===== src/rtl/bdm_link_manager.sv =====
// BDM link manager: drives sync attempts with timeout, range check, backoff and
// bounded retry, then holds the rounded bit time while the link is up.
module bdm_link_manager #(
  parameter logic [31:0] TIMEOUT   = 32'd200000,
  parameter logic [15:0] BACKOFF   = 16'd1024,
  parameter logic [3:0]  MAX_RETRY = 4'd3,
  parameter logic [31:0] MIN_SYNC  = 32'd128,
  parameter logic [31:0] MAX_SYNC  = 32'd8388479,
  parameter logic        AUTO_SYNC = 1'b1
) (
  input  logic        clk,
  input  logic        rst,
  input  logic        resync_req,
  input  logic        cmd_error,
  input  logic        sync_done,
  input  logic [31:0] sync_length,
  output logic        sync_start,
  output logic [15:0] bit_time,
  output logic        link_up,
  output logic        link_error,
  output logic [3:0]  retry_count,
  output logic        busy
);

  localparam logic [2:0] ST_IDLE      = 3'd0;
  localparam logic [2:0] ST_START     = 3'd1;
  localparam logic [2:0] ST_WAIT_LOW  = 3'd2;
  localparam logic [2:0] ST_WAIT_HIGH = 3'd3;
  localparam logic [2:0] ST_CHECK     = 3'd4;
  localparam logic [2:0] ST_BACKOFF   = 3'd5;
  localparam logic [2:0] ST_LINKED    = 3'd6;
  localparam logic [2:0] ST_FAILED    = 3'd7;

  logic [2:0]  state;
  logic [31:0] timer;
  logic [15:0] backoff_cnt;
  logic        req;
  logic        in_wait;
  logic        timed_out;
  logic        length_ok;
  logic        attempt_fail;
  logic        backoff_done;

  always_comb begin
    req          = resync_req | cmd_error;
    in_wait      = (state == ST_WAIT_LOW) || (state == ST_WAIT_HIGH);
    timed_out    = timer >= TIMEOUT;
    length_ok    = (sync_length >= MIN_SYNC) && (sync_length <= MAX_SYNC);
    // Timeout wins over a sync_done edge seen in the same cycle.
    attempt_fail = (in_wait && timed_out) || ((state == ST_CHECK) && !length_ok);
    backoff_done = ({1'b0, backoff_cnt} + 17'd1) >= {1'b0, BACKOFF};
  end

  always_ff @(posedge clk) begin
    if (rst) begin
      state       <= ST_IDLE;
      timer       <= '0;
      backoff_cnt <= '0;
      bit_time    <= '0;
      retry_count <= '0;
    end else if (attempt_fail) begin
      if (retry_count < MAX_RETRY) begin
        retry_count <= retry_count + 4'd1;
        backoff_cnt <= '0;
        state       <= ST_BACKOFF;
      end else begin
        state <= ST_FAILED;
      end
    end else begin
      case (state)
        ST_IDLE: begin
          if (req || AUTO_SYNC) begin
            retry_count <= '0;
            state       <= ST_START;
          end
        end
        ST_START: begin
          timer <= '0;
          state <= ST_WAIT_LOW;
        end
        ST_WAIT_LOW: begin
          timer <= timer + 32'd1;
          if (!sync_done) state <= ST_WAIT_HIGH;
        end
        ST_WAIT_HIGH: begin
          timer <= timer + 32'd1;
          if (sync_done) state <= ST_CHECK;
        end
        ST_CHECK: begin
          bit_time <= 16'((sync_length + 32'd64) >> 7);
          state    <= ST_LINKED;
        end
        ST_BACKOFF: begin
          if (backoff_done) state <= ST_START;
          else backoff_cnt <= backoff_cnt + 16'd1;
        end
        default: begin
          if (req) begin
            retry_count <= '0;
            state       <= ST_START;
          end
        end
      endcase
    end
  end

  always_comb begin
    sync_start = (state == ST_START);
    link_up    = (state == ST_LINKED);
    link_error = (state == ST_FAILED);
    busy       = (state == ST_START) || in_wait || (state == ST_CHECK) ||
                 (state == ST_BACKOFF);
  end

endmodule


===== config.mk =====
export PLATFORM = ihp-sg13g2
export DESIGN_NAME = bdm_link_manager
export DESIGN_NICKNAME = d
export VERILOG_FILES = /design/src/rtl/bdm_link_manager.sv
export SDC_FILE = /design/constraint.sdc
export NUM_CORES = 1
export LEC_CHECK = 0
export ABC_CLOCK_PERIOD_IN_PS = 2300
export BUFFER_PORTS_ARGS = -buffer_cell sg13g2_buf_2
export CORE_ASPECT_RATIO = 1.4
export CORE_MARGIN = 20
export CORE_UTILIZATION = 55
export CTS_CLUSTER_SIZE = 6
export DETAILED_ROUTE_END_ITERATION = 10
export PLACE_DENSITY = 0.8
export SYNTH_ARGS = -nofsm -noshare
export SYNTH_HDL_FRONTEND = slang
export SYNTH_SLANG_ARGS = --single-unit

===== constraint.sdc =====
create_clock -name clk -period 2.3 [get_ports clk]
set_clock_uncertainty 0.05 [all_clocks]
set_input_delay 0.23 -clock clk [delete_from_list [all_inputs] [get_ports clk]]
set_output_delay 0.23 -clock clk [all_outputs]
set_load 0.005 [all_outputs]

==> results of run 1 <==
metal layers:
layer	part of all wire, %	routed length (um)	GRT usage, %	vias up
Metal4	3.1	383	0.0786	0
Metal3	39	4850	10.0	81
Metal5	0	0	0	-
Metal1	-	-	-	1823
Metal2	58	7310	21.8	1485
logic make-up (layout without fill, tap and decap cells):
kind of cell,Yosys count,count (layout),synth area share (%)
compound gates,69,69,9.22
simple gates,240,240,31.3
buf+inv,53,128,6.91
mux,2,2,0.503
flops,71,71,48.2
other cells,1,71,0.101
xor+xnor,19,19,3.82
synth_stat cells, drive strengths merged:
| cell type | instances | area share, % |
|---|---|---|
| xor2 | 7 | 1.4 |
| buf | 30 | 5.2 |
| or3 | 12 | 2.1 |
| nand2b | 13 | 1.6 |
| and2 | 25 | 3.1 |
| nor2 | 60 | 6.1 |
| inv | 23 | 1.8 |
| or2 | 5 | 0.65 |
| nand3 | 13 | 1.6 |
| and3 | 2 | 0.35 |
| nand4 | 10 | 1.5 |
| a22oi | 2 | 0.30 |
| nand3b | 9 | 1.6 |
| dfrbpq | 71 | 48 |
| mux2 | 2 | 0.50 |
| and4 | 5 | 1.0 |
| nor2b | 3 | 0.38 |
| nand2 | 25 | 2.6 |
| nor3 | 41 | 5.3 |
| tiehi | 1 | 0.10 |
| o21ai | 37 | 4.6 |
| or4 | 3 | 0.60 |
| a21o | 4 | 0.70 |
| a221oi | 2 | 0.40 |
| nor4 | 14 | 2.7 |
| a21oi | 24 | 3.2 |
| xnor2 | 12 | 2.4 |
power breakdown:
group	internal (W)	total, W	switching, W
sequential	0.00171	0.00174	0.0000229
combinational	0.000130	0.000367	0.000237
clock	0.000535	0.000876	0.000340
what timing repair did:
| item | 4_1_cts | 5_1_grt |
|---|---|---|
| endpoints found under the hold margin | 2 | 0 |
| setup endpoints to repair | 0 | 0 |
| setup buffers | 0 | 0 |
| resized for setup | 0 | 0 |
| hold buffers | 1 | 0 |
per-stage QoR:
step | worst slack, ps | total power [W] | area [um2]
after floorplan | 866 | 0.00205 | 7730
after global placement | 442 | 0.00210 | 8030
after detailed placement | 394 | 0.00211 | 8030
after CTS | 503 | 0.00299 | 8480
after global routing | 335 | 0.00309 | 8480
final | 515 | 0.00298 | 8480
registers in the layout, indices dropped and copies added (netlist names):
signal	flops
timer	32
backoff_cnt	16
bit_time	16
retry_count	4
state	3
cell type report:
type | instances | share of cell area (%)
Clock inverter | 9 | 0.577
Inverter | 23 | 1.50
Sequential cell | 71 | 41.0
Timing Repair Buffer | 79 | 8.11
Multi-Input combinational cell | 330 | 38.1
Tie cell | 71 | 6.07
Clock buffer | 17 | 4.62
critical path: cells and delay by family (launching register included):
family                 cells  cell delay, ps
and+or+nand+nor            2             570
buffers and inverters      1             180
AOI/OAI and AO/OA          3             680
DFF                        1             180
worst min path at each step:
stage                                  to  cells past startpoint       startpoint  slack, ps
after floorplan           backoff_cnt[13]                      2  backoff_cnt[13]        200
after global placement          timer[24]                      1        timer[24]        210
after detailed placement  backoff_cnt[11]                      2  backoff_cnt[11]        220
after CTS                     bit_time[2]                      4   sync_length[9]        100
after global routing          bit_time[0]                      4   sync_length[6]        120
final                         bit_time[0]                      4   sync_length[6]        120
==> results.md, run 1 <==
Die:
- The die covers 0.0240 mm2.
- The height of the chip is 176 um.
- The design received a total of 0 well taps at floorplan.
- The floorplan step set the die width to 137 um.
- Pin placement for this block handled 61 I/O pins.
- Once the floorplan was initialized, standard cells occupied 56.6% of the core.
- The placeable core area is 0.0128 mm2.
- Row generation in the floorplan step produced 35 rows.

Global routing:
- The via count of the first global-routing pass was 3381.
- The number of antenna violations at the first check in global routing is 0.
- Entering global routing, the biggest net connects 17 pins.
- Global routing used 7.56% of the available tracks.
- After global routing the overflow that remains totals 0.
- The first global-routing pass estimated 20.6 mm of wire.

Pwr:
- The worst-case IR drop observed on VDD is 3.17 mV.
- In this run the power density over the cells is 351 mW/mm2.
- The analysis attributes to cell leakage a power of 305 nW.

Clocking:
- The clock tree root buffer cell is sg13g2_buf_4.
- TritonCTS built the clock tree.
- The H-tree was split into 4 levels.
- Clock tree synthesis found a total of 71 sinks.
- The clock transition time at the flip-flop clock pins of the worst setup and hold paths is 30 ps.
- The clock tree buffer depth is 2.
- The clock latency at the later pin of the worst-skew pair is 330 ps.
- Clock tree synthesis inserted a total of 17 buffers.

Outcome:
- The final reports fail on fanout limit.
- The flow ran to the end, but the final reports show violations.

Yosys:
- The mapped netlist covers 0.00722 mm2.
- The count of distinct cell types in the synthesized netlist is 38.
- The number of instances in the synthesized netlist is 455.
- The number of storage elements in the synthesis netlist is 71.
- The sequential cell area fraction in the yosys report is 48.2%.
- The average cell area after synthesis is 15.9 um2.
- The number of warning messages in the yosys log is 1.

Critical path:
- On the critical path, the stage with the largest delay is an instance of sg13g2_nand4_1.
- The most critical setup path has its startpoint at timer[18].
- The maximum fanout along the worst path is 8.
- The most repeated library cell on the critical path is sg13g2_o21ai_1.
- The end point of the critical path is backoff_cnt[8].
- The startpoint identified for the worst register-to-register timing path is timer[18].
- At the worst endpoint, the arrival time is 1930 ps.
- The type of destination of the critical path is a flop.
- In this run the critical register-to-register path is captured at backoff_cnt[8].
- The critical path goes through nor4_1, nand4_1, o21ai_1, a221oi_1, buf_1, o21ai_1.
- Counting cells, the worst reg-to-reg path comes to 6.
- The worst setup path is launched from a flop.
- Data on the critical path is required at its endpoint by 2450 ps.
- The critical path in this run is classified as flop to flop.
- The stage delay of the slowest cell on the critical path is 370 ps.
- The worst reg-to-reg setup slack is 520 ps.

Detailed routing:
- The final layout contains routed wiring with a total length of 12.5 mm.
- The DRC violation total after the first TritonRoute iteration is 205.
- The residual antenna-violating net count after detailed routing is 0.
- For this block, the via count after detailed routing is 3389.
- The number of optimization iterations in the first detailed-route pass is 4.
- After detailed routing, the average wire length per cell comes to 20.9 um.
- The post-detailed-route via-to-cell ratio is 5.65.
- After detailed routing, the number of remaining DRC violations is 0.

Job:
- The tool flagged a number of max-cap violations equal to 0.

Placed design:
- The global placer's final weighted congestion is 0.543.
- In this run the tool buffered the top-level ports with 54 buffer cells.
- The post-detailed-placement half-perimeter wirelength is 9.88 mm.
- The placed cell count is 573.

Finish:
- The utilization of the core after routing is 66.5%.
- The final layout net count is 630.
- After filler insertion, the fill cell instance count of the layout stands at 654.
- The top cell types in the final layout, fill and taps aside, are sg13g2_dfrbpq_1 (71), sg13g2_tiehi (71), sg13g2_nor2_1 (58), sg13g2_buf_2 (54), sg13g2_nor3_1 (40).
- The final standard cell count with taps included and fillers excluded is 600.
- Across the whole layout, storage elements account for 0.00348 mm2.
- Cells with a size suffix above 1 make up 14.0% of the layout.
- The layout overhead on the synthesized area is 17.5%.
- The antenna diode count is 0.
- The area used by multi-input combinational logic is 0.00324 mm2.

Timing:
- The maximum achievable frequency is 560 MHz.
- The max-slew violation count was 0.
- In this run the tightest slew margin relative to its limit is 80.8%.
- For the pin with the worst max-slew slack, the measured transition is 481 ps.
- After layout, the worst path uses 77.6% of the clock period.
- Setup violations remaining at the end of the flow were counted as 0.
- The max-fanout violation count was 1.
- Summed over all failing endpoints, the final setup total negative slack is 0 ps.
- The final hold violation count is 0.
- Setup repair after global routing left no endpoint under its margin.
- The final period demand of the worst path is 1780 ps.
- The worst hold slack is 122 ps.

Min path:
- The min-delay analysis places its worst path in the category input pin to flop.
Power figures use the tool's default switching activity.
==> run 2: changes to the inputs <==
==> config.mk (replaced) <==
export PLATFORM = ihp-sg13g2
export DESIGN_NAME = bdm_link_manager
export DESIGN_NICKNAME = d
export VERILOG_FILES = /design/src/rtl/bdm_link_manager.sv
export SDC_FILE = /design/constraint.sdc
export NUM_CORES = 1
export LEC_CHECK = 0
export ABC_CLOCK_PERIOD_IN_PS = 1400
export BUFFER_PORTS_ARGS = -buffer_cell sg13g2_buf_2
export CORE_ASPECT_RATIO = 1.4
export CORE_MARGIN = 20
export CORE_UTILIZATION = 52
export CTS_CLUSTER_SIZE = 6
export DETAILED_ROUTE_END_ITERATION = 10
export PLACE_DENSITY = 0.79
export SYNTH_ARGS = -nofsm -noshare
export SYNTH_HDL_FRONTEND = slang
export SYNTH_SLANG_ARGS = --single-unit
==> constraint.sdc (replaced) <==
create_clock -name clk -period 1.4 [get_ports clk]
set_clock_uncertainty 0.05 [all_clocks]
set_input_delay 0.14 -clock clk [delete_from_list [all_inputs] [get_ports clk]]
set_output_delay 0.14 -clock clk [all_outputs]
set_load 0.005 [all_outputs]
==> run 2 against run 1 <==
Compared with the run above:
- the run ends with fanout limit, setup timing unresolved
- hold slack lost 100 ps
- sequential share of layout area shrank 2.4 points
- design area grew 6.6%
- core utilization grew 0.43 points
- final cell count grew 8.0%
- non-clock buffer count grew 48
- clock power grew 64%
- largest cell class unchanged
- highest routed layer unchanged
==> results.md, run 2 (synthesized netlist as in run 1, its figures left out) <==
Global routing:
- The highest-utilization routing layer at the global route stage is Metal2.
- The Metal3 usage is 9.90% (-0.15 points).
- The Metal4 track utilization from global routing is 0% (-0.079 points).
- The Metal2 usage in global routing is 22.4% (+0.64 points).
- The number of antenna violations at the first check in global routing was 0 (unchanged).
- The global-route congestion overflow total came to 0 (unchanged).
- The via count of the first global-routing pass is 3529 (+4.4%).
- The overall routing resource usage is 7.63% (+0.074 points).
- The pin count of the biggest net entering global routing is 17 (unchanged).
- The first-pass GRT wire length is 21.3 mm (+3.5%).

Pwr:
- The net switching power of the design was 0.00104 W (+73%).
- The clock group share of total power is 28.6% (-0.8 points).
- The part of the total power dissipated in combinational logic is 15.2% (+2.9 points).
- The total leakage power is 324 nW (+6.3%).
- The switching share of power is 20.6% (+0.42 points).
- The portion of total power attributed to sequential cells is 56.2% (-2.1 points).
- The internal power is 0.00401 W (+69%).
- The maximum vdd ir drop is 5.59 mV (+76%).
- The power density over cell area is 558 mW/mm2 (+59%).

Die:
- The height of the chip was 179 um (+2.2%).
- The initial cell density of the core was 53.4% (-3.2 points).
- The die outline width came to 140 um (+2.0%).
- The placeable core area is 0.0135 mm2 (+5.9%).
- The number of top-level pins is 61 (unchanged).
- The number of rows created at floorplan was 36 (+2.9%).
- The number of tap cells inserted is 0 (unchanged).
- The die footprint was 0.0250 mm2 (+4.3%).

Timing:
- The max-fanout violation count is 1 (unchanged).
- The max-slew violation count is 0 (unchanged).
- The maximum achievable frequency is 695 MHz (+24%).
- Setup repair after global routing could not meet its margin everywhere.
- The final period demand of the worst path is 1440 ps (-347 ps).
- The minimum setup slack in the final design is -37.8 ps (-553 ps).
- The remaining max-slew budget at the tightest pin is 86.4% (+5.6 points).
- The final hold violation count is 0 (unchanged).
- The worst-margin pin slew was 341 ps (-141 ps).
- The setup-violating endpoint count in the final report is 6 (+6).
- The final cycle utilization of the critical path is 103% (+25 points).

Critical path:
- The startpoint class of the critical path is a flop.
- The data arrival time of the critical path is 1610 ps (-320 ps).
- The type of destination of the critical path is a flop.
- The maximum fanout along the worst path is 4 (-4).
- The data required time at the worst endpoint is 1580 ps (-870 ps).
- The critical path class is flop to flop.

Clocking:
- The clock tree buffer depth is 2 (unchanged).
- The total clock sinks came to 71 (unchanged).
- The clock latency at the later pin of the worst-skew pair was 340 ps (about the same).
- The TritonCTS buffer count is 17 (unchanged).
- The number of buffers inserted for hold repair after clock tree synthesis is 0 (-1).
- The number of H-tree levels is 4 (unchanged).
- The TritonCTS clock tree is built.
- The clock transition time at the flip-flop clock pins of the worst setup and hold paths is 30 ps (about the same).
- In this run the clock root is driven by a sg13g2_buf_4.

Finish:
- The final layout net count came to 678 (+7.6%).
- The number of flip-flops in the largest register was 32 (unchanged).
- Compared with the post-synthesis result, the final layout area differs by 25.3%.
- The largest registers in the layout are timer (32), backoff_cnt (16), bit_time (16).
- The area of all sequential standard cells is 0.00349 mm2 (+0.26%).
- The library cell used most frequently in the layout, excluding fill and tap cells, is sg13g2_tiehi.
- The final standard cell count with taps included and fillers excluded came to 648 (+8.0%).
- The utilization of the core after routing is 66.9% (+0.43 points).
- The fraction of layout instances using a drive strength above 1 is 19.3% (+5.3 points).
- The antenna diode count came to 0 (unchanged).
- In the layout the commonest cells are sg13g2_tiehi (71), sg13g2_buf_2 (67), sg13g2_dfrbpq_1 (66), sg13g2_nor2_1 (56), sg13g2_buf_1 (53).
- The register with the most flip-flops in the final layout is timer.
- The fill cell instance count of the final layout came to 679 (+3.8%).
- The area used by multi-input combinational logic came to 0.00335 mm2 (+3.6%).

Placed design:
- The post-detailed-placement half-perimeter wirelength was 10.4 mm (+5.2%).
- The setup slack at placement is -71.0 ps (-465 ps).
- The quantity of I/O buffers inserted on ports is 54 (unchanged).
- The placed cell count was 609 (+6.3%).
- The global placer's final weighted congestion came to 0.528 (-2.7%).

Job:
- The max-cap violation count was 0 (unchanged).

Outcome:
- The final reports fail on fanout limit, setup timing.
- The flow ran to the end, but the final reports show violations.

Detailed routing:
- The residual antenna-violating net count after detailed routing is 0 (unchanged).
- The number of optimization iterations in the first detailed-route pass is 4 (unchanged).
- The total via count in the routed design is 3576 (+5.5%).
- The wire length per cell was 20.8 um (-0.48%).
- The total wire length came to 13.5 mm (+7.5%).
- The DRC violation total after the first TritonRoute iteration was 171 (-17%).
- The post-detailed-route via-to-cell ratio was 5.52 (-2.3%).
- The final routed DRC violation total is 0 (unchanged).

Min path:
- The worst hold path belongs to the class input pin to flop.
run 2: cell types whose count changed in the layout (fill, tap and decap cells not counted), sizes merged:
cell         change
buf             +49
dlygate4sd3      -1
run 2: power groups by stage:
| stage | registers (W) | logic, W | clock network, W |
|---|---|---|---|
| after floorplan | 0.00285 | 0.000513 | 0 |
| after global placement | 0.00286 | 0.000661 | 0 |
| after detailed placement | 0.00286 | 0.000686 | 0 |
| after CTS | 0.00284 | 0.000696 | 0.00147 |
| after global routing | 0.00284 | 0.000842 | 0.00156 |
| final | 0.00284 | 0.000765 | 0.00144 |
run 2: final timing paths:
check | startpoint | endpoint | slack [ps] | depth (start not counted)
max reg2reg | timer[18] | timer[16] | -40 | 7
min | sync_length[6] | bit_time[0] | 20 | 4
max | timer[18] | timer[16] | -40 | 7
min reg2reg | timer[24] | timer[24] | 230 | 1
run 2: layer usage:
layer / up-vias / routed length [um] / part of all wire [%]
Metal1: 1918 / - / -
Metal2: 1578 / 8060 / 60
Metal3: 80 / 5070 / 38
Metal4: 0 / 357 / 2.6
Metal5: - / 0 / 0
run 2: cell type report:
class / instances / area share [%]
Clock buffer: 17 / 4.33
Clock inverter: 9 / 0.542
Inverter: 23 / 1.40
Multi-Input combinational cell: 330 / 37.1
Sequential cell: 71 / 38.6
Tie cell: 71 / 5.70
Timing Repair Buffer: 127 / 12.4
run 2: stage by stage:
stage	TNS, ps	hold slack (ps)	power [W]	area, um2
after floorplan	0	203	0.00337	7730
after global placement	-401	214	0.00352	8360
after detailed placement	-1020	214	0.00355	8360
after CTS	-20.2	5.00	0.00501	8860
after global routing	-1350	13.8	0.00523	9040
final	-126	20.3	0.00505	9040
run 2: what timing repair did:
action	in CTS	in global routing
setup buffers	4	10
resized for setup	4	25
setup endpoints to repair	11	34
pin swaps	5	24
run 2: worst max-delay path: stages (launching register included):
cell and delay [ps]:
sg13g2_dfrbpq_2 190, sg13g2_nor4_2 150, sg13g2_nand4_1 160, sg13g2_buf_4 120
sg13g2_or2_1 120, sg13g2_o21ai_1 180, sg13g2_and4_1 200, sg13g2_mux2_1 160
==> run 3: changes to the inputs <==
--- a/config.mk
+++ b/config.mk
@@ -13,6 +13,7 @@
 export CTS_CLUSTER_SIZE = 6
 export DETAILED_ROUTE_END_ITERATION = 10
 export PLACE_DENSITY = 0.79
+export SETUP_SLACK_MARGIN = 0.2
 export SYNTH_ARGS = -nofsm -noshare
 export SYNTH_HDL_FRONTEND = slang
 export SYNTH_SLANG_ARGS = --single-unit
==> run 3 against run 2 <==
Compared with the run above:
- the run ends with fanout limit unresolved
- final cell count is 1.1% higher
- sequential cell count unchanged
- count of clock-buffer cells in the layout increased by 6
- non-clock buffer count is 1 higher
- critical path depth unchanged
- sequential share of layout area decreased by 0.77 points
- via count down 1.0%
- largest power group unchanged
- global-route usage decreased by 0.16 points
- combinational power rose by 11%
- sequential power barely moved
- register-to-register slack better by 70 ps
==> results.md, run 3 (synthesized netlist as in run 1, its figures left out) <==
Die:
- The number of rows created at floorplan is 36 (unchanged).
- The die footprint was 0.0250 mm2 (unchanged).
- The number of tap cells inserted is 0 (unchanged).
- The die outline width is 140 um (unchanged).
- The height of the chip is 179 um (unchanged).
- The number of top-level pins is 61 (unchanged).
- The initial cell density of the core is 53.4% (unchanged).
- The placeable core area is 0.0135 mm2 (unchanged).

Timing:
- The accumulated negative setup slack came to 0 ps (+126 ps).
- The remaining max-slew budget at the tightest pin came to 87.3% (+0.87 points).
- Setup repair after global routing could not meet its margin everywhere.
- The worst-margin pin slew is 319 ps (-21.7 ps).
- The setup-violating endpoint count in the final report was 0 (-6).
- The final hold violation count came to 0 (unchanged).
- The max-fanout violation count came to 1 (unchanged).
- The final cycle utilization of the critical path is 98.0% (-4.7 points).
- The final period demand of the worst path is 1370 ps (-65.5 ps).
- The max-slew violation count is 0 (unchanged).
- The maximum achievable frequency came to 729 MHz (+4.8%).

Clocking:
- The TritonCTS clock tree is built.
- The clock transition time at the flip-flop clock pins of the worst setup and hold paths is 30 ps (about the same).
- The clock tree buffer depth was 2 (unchanged).
- The clock latency at the later pin of the worst-skew pair is 330 ps (about the same).
- The TritonCTS buffer count is 17 (unchanged).
- CTS placed an instance of sg13g2_buf_4 at the clock tree root.
- The number of H-tree levels is 4 (unchanged).
- The total clock sinks is 71 (unchanged).

Detailed routing:
- The total wire length was 13.2 mm (-2.3%).
- The total via count in the routed design came to 3540 (-1.0%).
- The Metal2 layer wirelength in the final routing is 7.79 mm (-3.4%).
- The residual antenna-violating net count after detailed routing came to 0 (unchanged).
- The amount of wire on Metal3 after detailed routing was 5.04 mm (-0.51%).
- The final routed DRC violation total is 0 (unchanged).
- The post-detailed-route via-to-cell ratio is 5.40 (-2.1%).
- The wire length per cell is 20.1 um (-3.3%).
- The number of optimization iterations in the first detailed-route pass came to 5 (+1).
- The wire length on Metal4 is 348 um (-2.5%).
- The DRC violation total after the first TritonRoute iteration came to 174 (+1.8%).

Pwr:
- The power density over cell area is 563 mW/mm2 (+0.85%).
- The total power consumption of the routed design came to 0.00521 W (+3.2%).
- The total leakage power is 314 nW (-3.1%).
- The maximum vdd ir drop is 4.55 mV (-19%).

Critical path:
- The worst reg-to-reg setup slack is 30 ps (+70 ps).
- The cell with the largest stage delay on the worst path is sg13g2_dfrbpq_2.
- The stage delay of the slowest cell on the critical path is 190 ps (about the same).
- The critical path class is flop to flop.
- The maximum fanout along the worst path is 5 (+1).
- The data arrival time of the critical path was 1540 ps (-70 ps).
- The data required time at the worst endpoint is 1570 ps (about the same).
- The signal on the critical path passes through nor4_2, nand4_1, buf_4, or2_1, o21ai_1, and4_1, mux2_1.
- STA classifies the critical path startpoint as a flop.
- The type of destination of the critical path is a flop.

Placed design:
- The post-detailed-placement half-perimeter wirelength is 10.4 mm (+0.16%).
- The global placer's final weighted congestion came to 0.528 (about the same).
- The quantity of I/O buffers inserted on ports was 54 (unchanged).

Global routing:
- The first-pass GRT wire length is 21.2 mm (-0.78%).
- The number of antenna violations at the first check in global routing is 0 (unchanged).
- The pin count of the biggest net entering global routing is 17 (unchanged).
- The via count of the first global-routing pass is 3470 (-1.7%).
- The global-route congestion overflow total is 0 (unchanged).
- The overall routing resource usage is 7.48% (-0.16 points).

Finish:
- The fraction of layout instances using a drive strength above 1 came to 23.8% (+4.5 points).
- In the final layout, the registers with the most flip-flops are timer (32), backoff_cnt (16), bit_time (16).
- The final layout net count came to 679 (+0.15%).
- The fill cell instance count of the final layout is 675 (-0.59%).
- The area of all sequential standard cells is 0.00350 mm2 (+0.31%).
- The leading cell type in the layout, fill and taps excluded is sg13g2_tiehi.
- The layout overhead on the synthesized area is 28.2%.
- The library cells used most frequently in the layout, excluding fill and tap cells, are sg13g2_tiehi (71), sg13g2_buf_2 (70), sg13g2_dfrbpq_1 (60), sg13g2_buf_1 (56), sg13g2_nor2_1 (51).
- The number of flip-flops in the largest register is 32 (unchanged).
- The area used by multi-input combinational logic was 0.00347 mm2 (+3.4%).
- The antenna diode count is 0 (unchanged).
- The register with the most flip-flops in the final layout is timer.

Outcome:
- The run finished, with violations left.
- The checks that failed: fanout limit.

Job:
- The max-cap violation count is 0 (unchanged).

Min path:
- The worst hold path belongs to the class input pin to flop.
[run 3: repair_timing]
item | 4_1_cts | 5_1_grt
hold buffers | 1 | 0
setup buffers | 10 | 6
hold endpoints to repair | 2 | 0
pin swaps | 16 | 26
resized for setup | 20 | 31
setup endpoints to repair | 41 | 70
[run 3: worst paths after layout]
| path | from | end | cells past startpoint |
|---|---|---|---|
| min | sync_length[6] | bit_time[0] | 4 |
| max | timer[30] | timer[14] | 7 |
| min reg2reg | timer[22] | timer[22] | 1 |
| max reg2reg | timer[30] | timer[14] | 7 |
[run 3: layout make-up]
cell class              count  share of cell area (%)
clock buffers              23                    4.70
clock inverters             9                   0.529
inverters                  23                    1.45
multi-input cells         330                    37.4
flip-flops and latches     71                    37.8
tie cells                  71                    5.57
repair buffers            128                    12.5
[run 3: layer usage]
| metal | up-vias | share of wire [%] | track usage, % |
|---|---|---|---|
| Metal4 | 0 | 2.6 | 0.0383 |
| Metal1 | 1937 | - | - |
| Metal3 | 95 | 38 | 9.97 |
| Metal5 | - | 0 | 0 |
| Metal2 | 1508 | 59 | 21.5 |
[run 3: power breakdown]
part           internal [W]  switching, W
registers           0.00282     0.0000369
clock network      0.000928      0.000573
logic              0.000384      0.000467
total               0.00413       0.00108
[run 3: worst max-delay path: cells and delay by family (launching register included)]
family	cells	cell delay, ps
compound gates	1	160
mux	1	160
buf+inv	1	110
flops	1	190
simple gates	4	570
[run 3: through the flow]
| step | std cells | setup WS [ps] | area (um2) | utilization, % | hold WS, ps |
|---|---|---|---|---|---|
| global route | 655 | -63.2 | 9260 | 68.5 | 18.4 |
| detailed placement | 606 | -57.2 | 8420 | 62.2 | 216 |
| floorplan | 525 | 63.3 | 7860 | - | 204 |
| finish | 655 | 27.7 | 9260 | 68.5 | 30.7 |
| CTS | 649 | 36.0 | 9080 | 67.2 | 18.7 |
| global placement | 606 | -29.3 | 8420 | 62.2 | 214 |
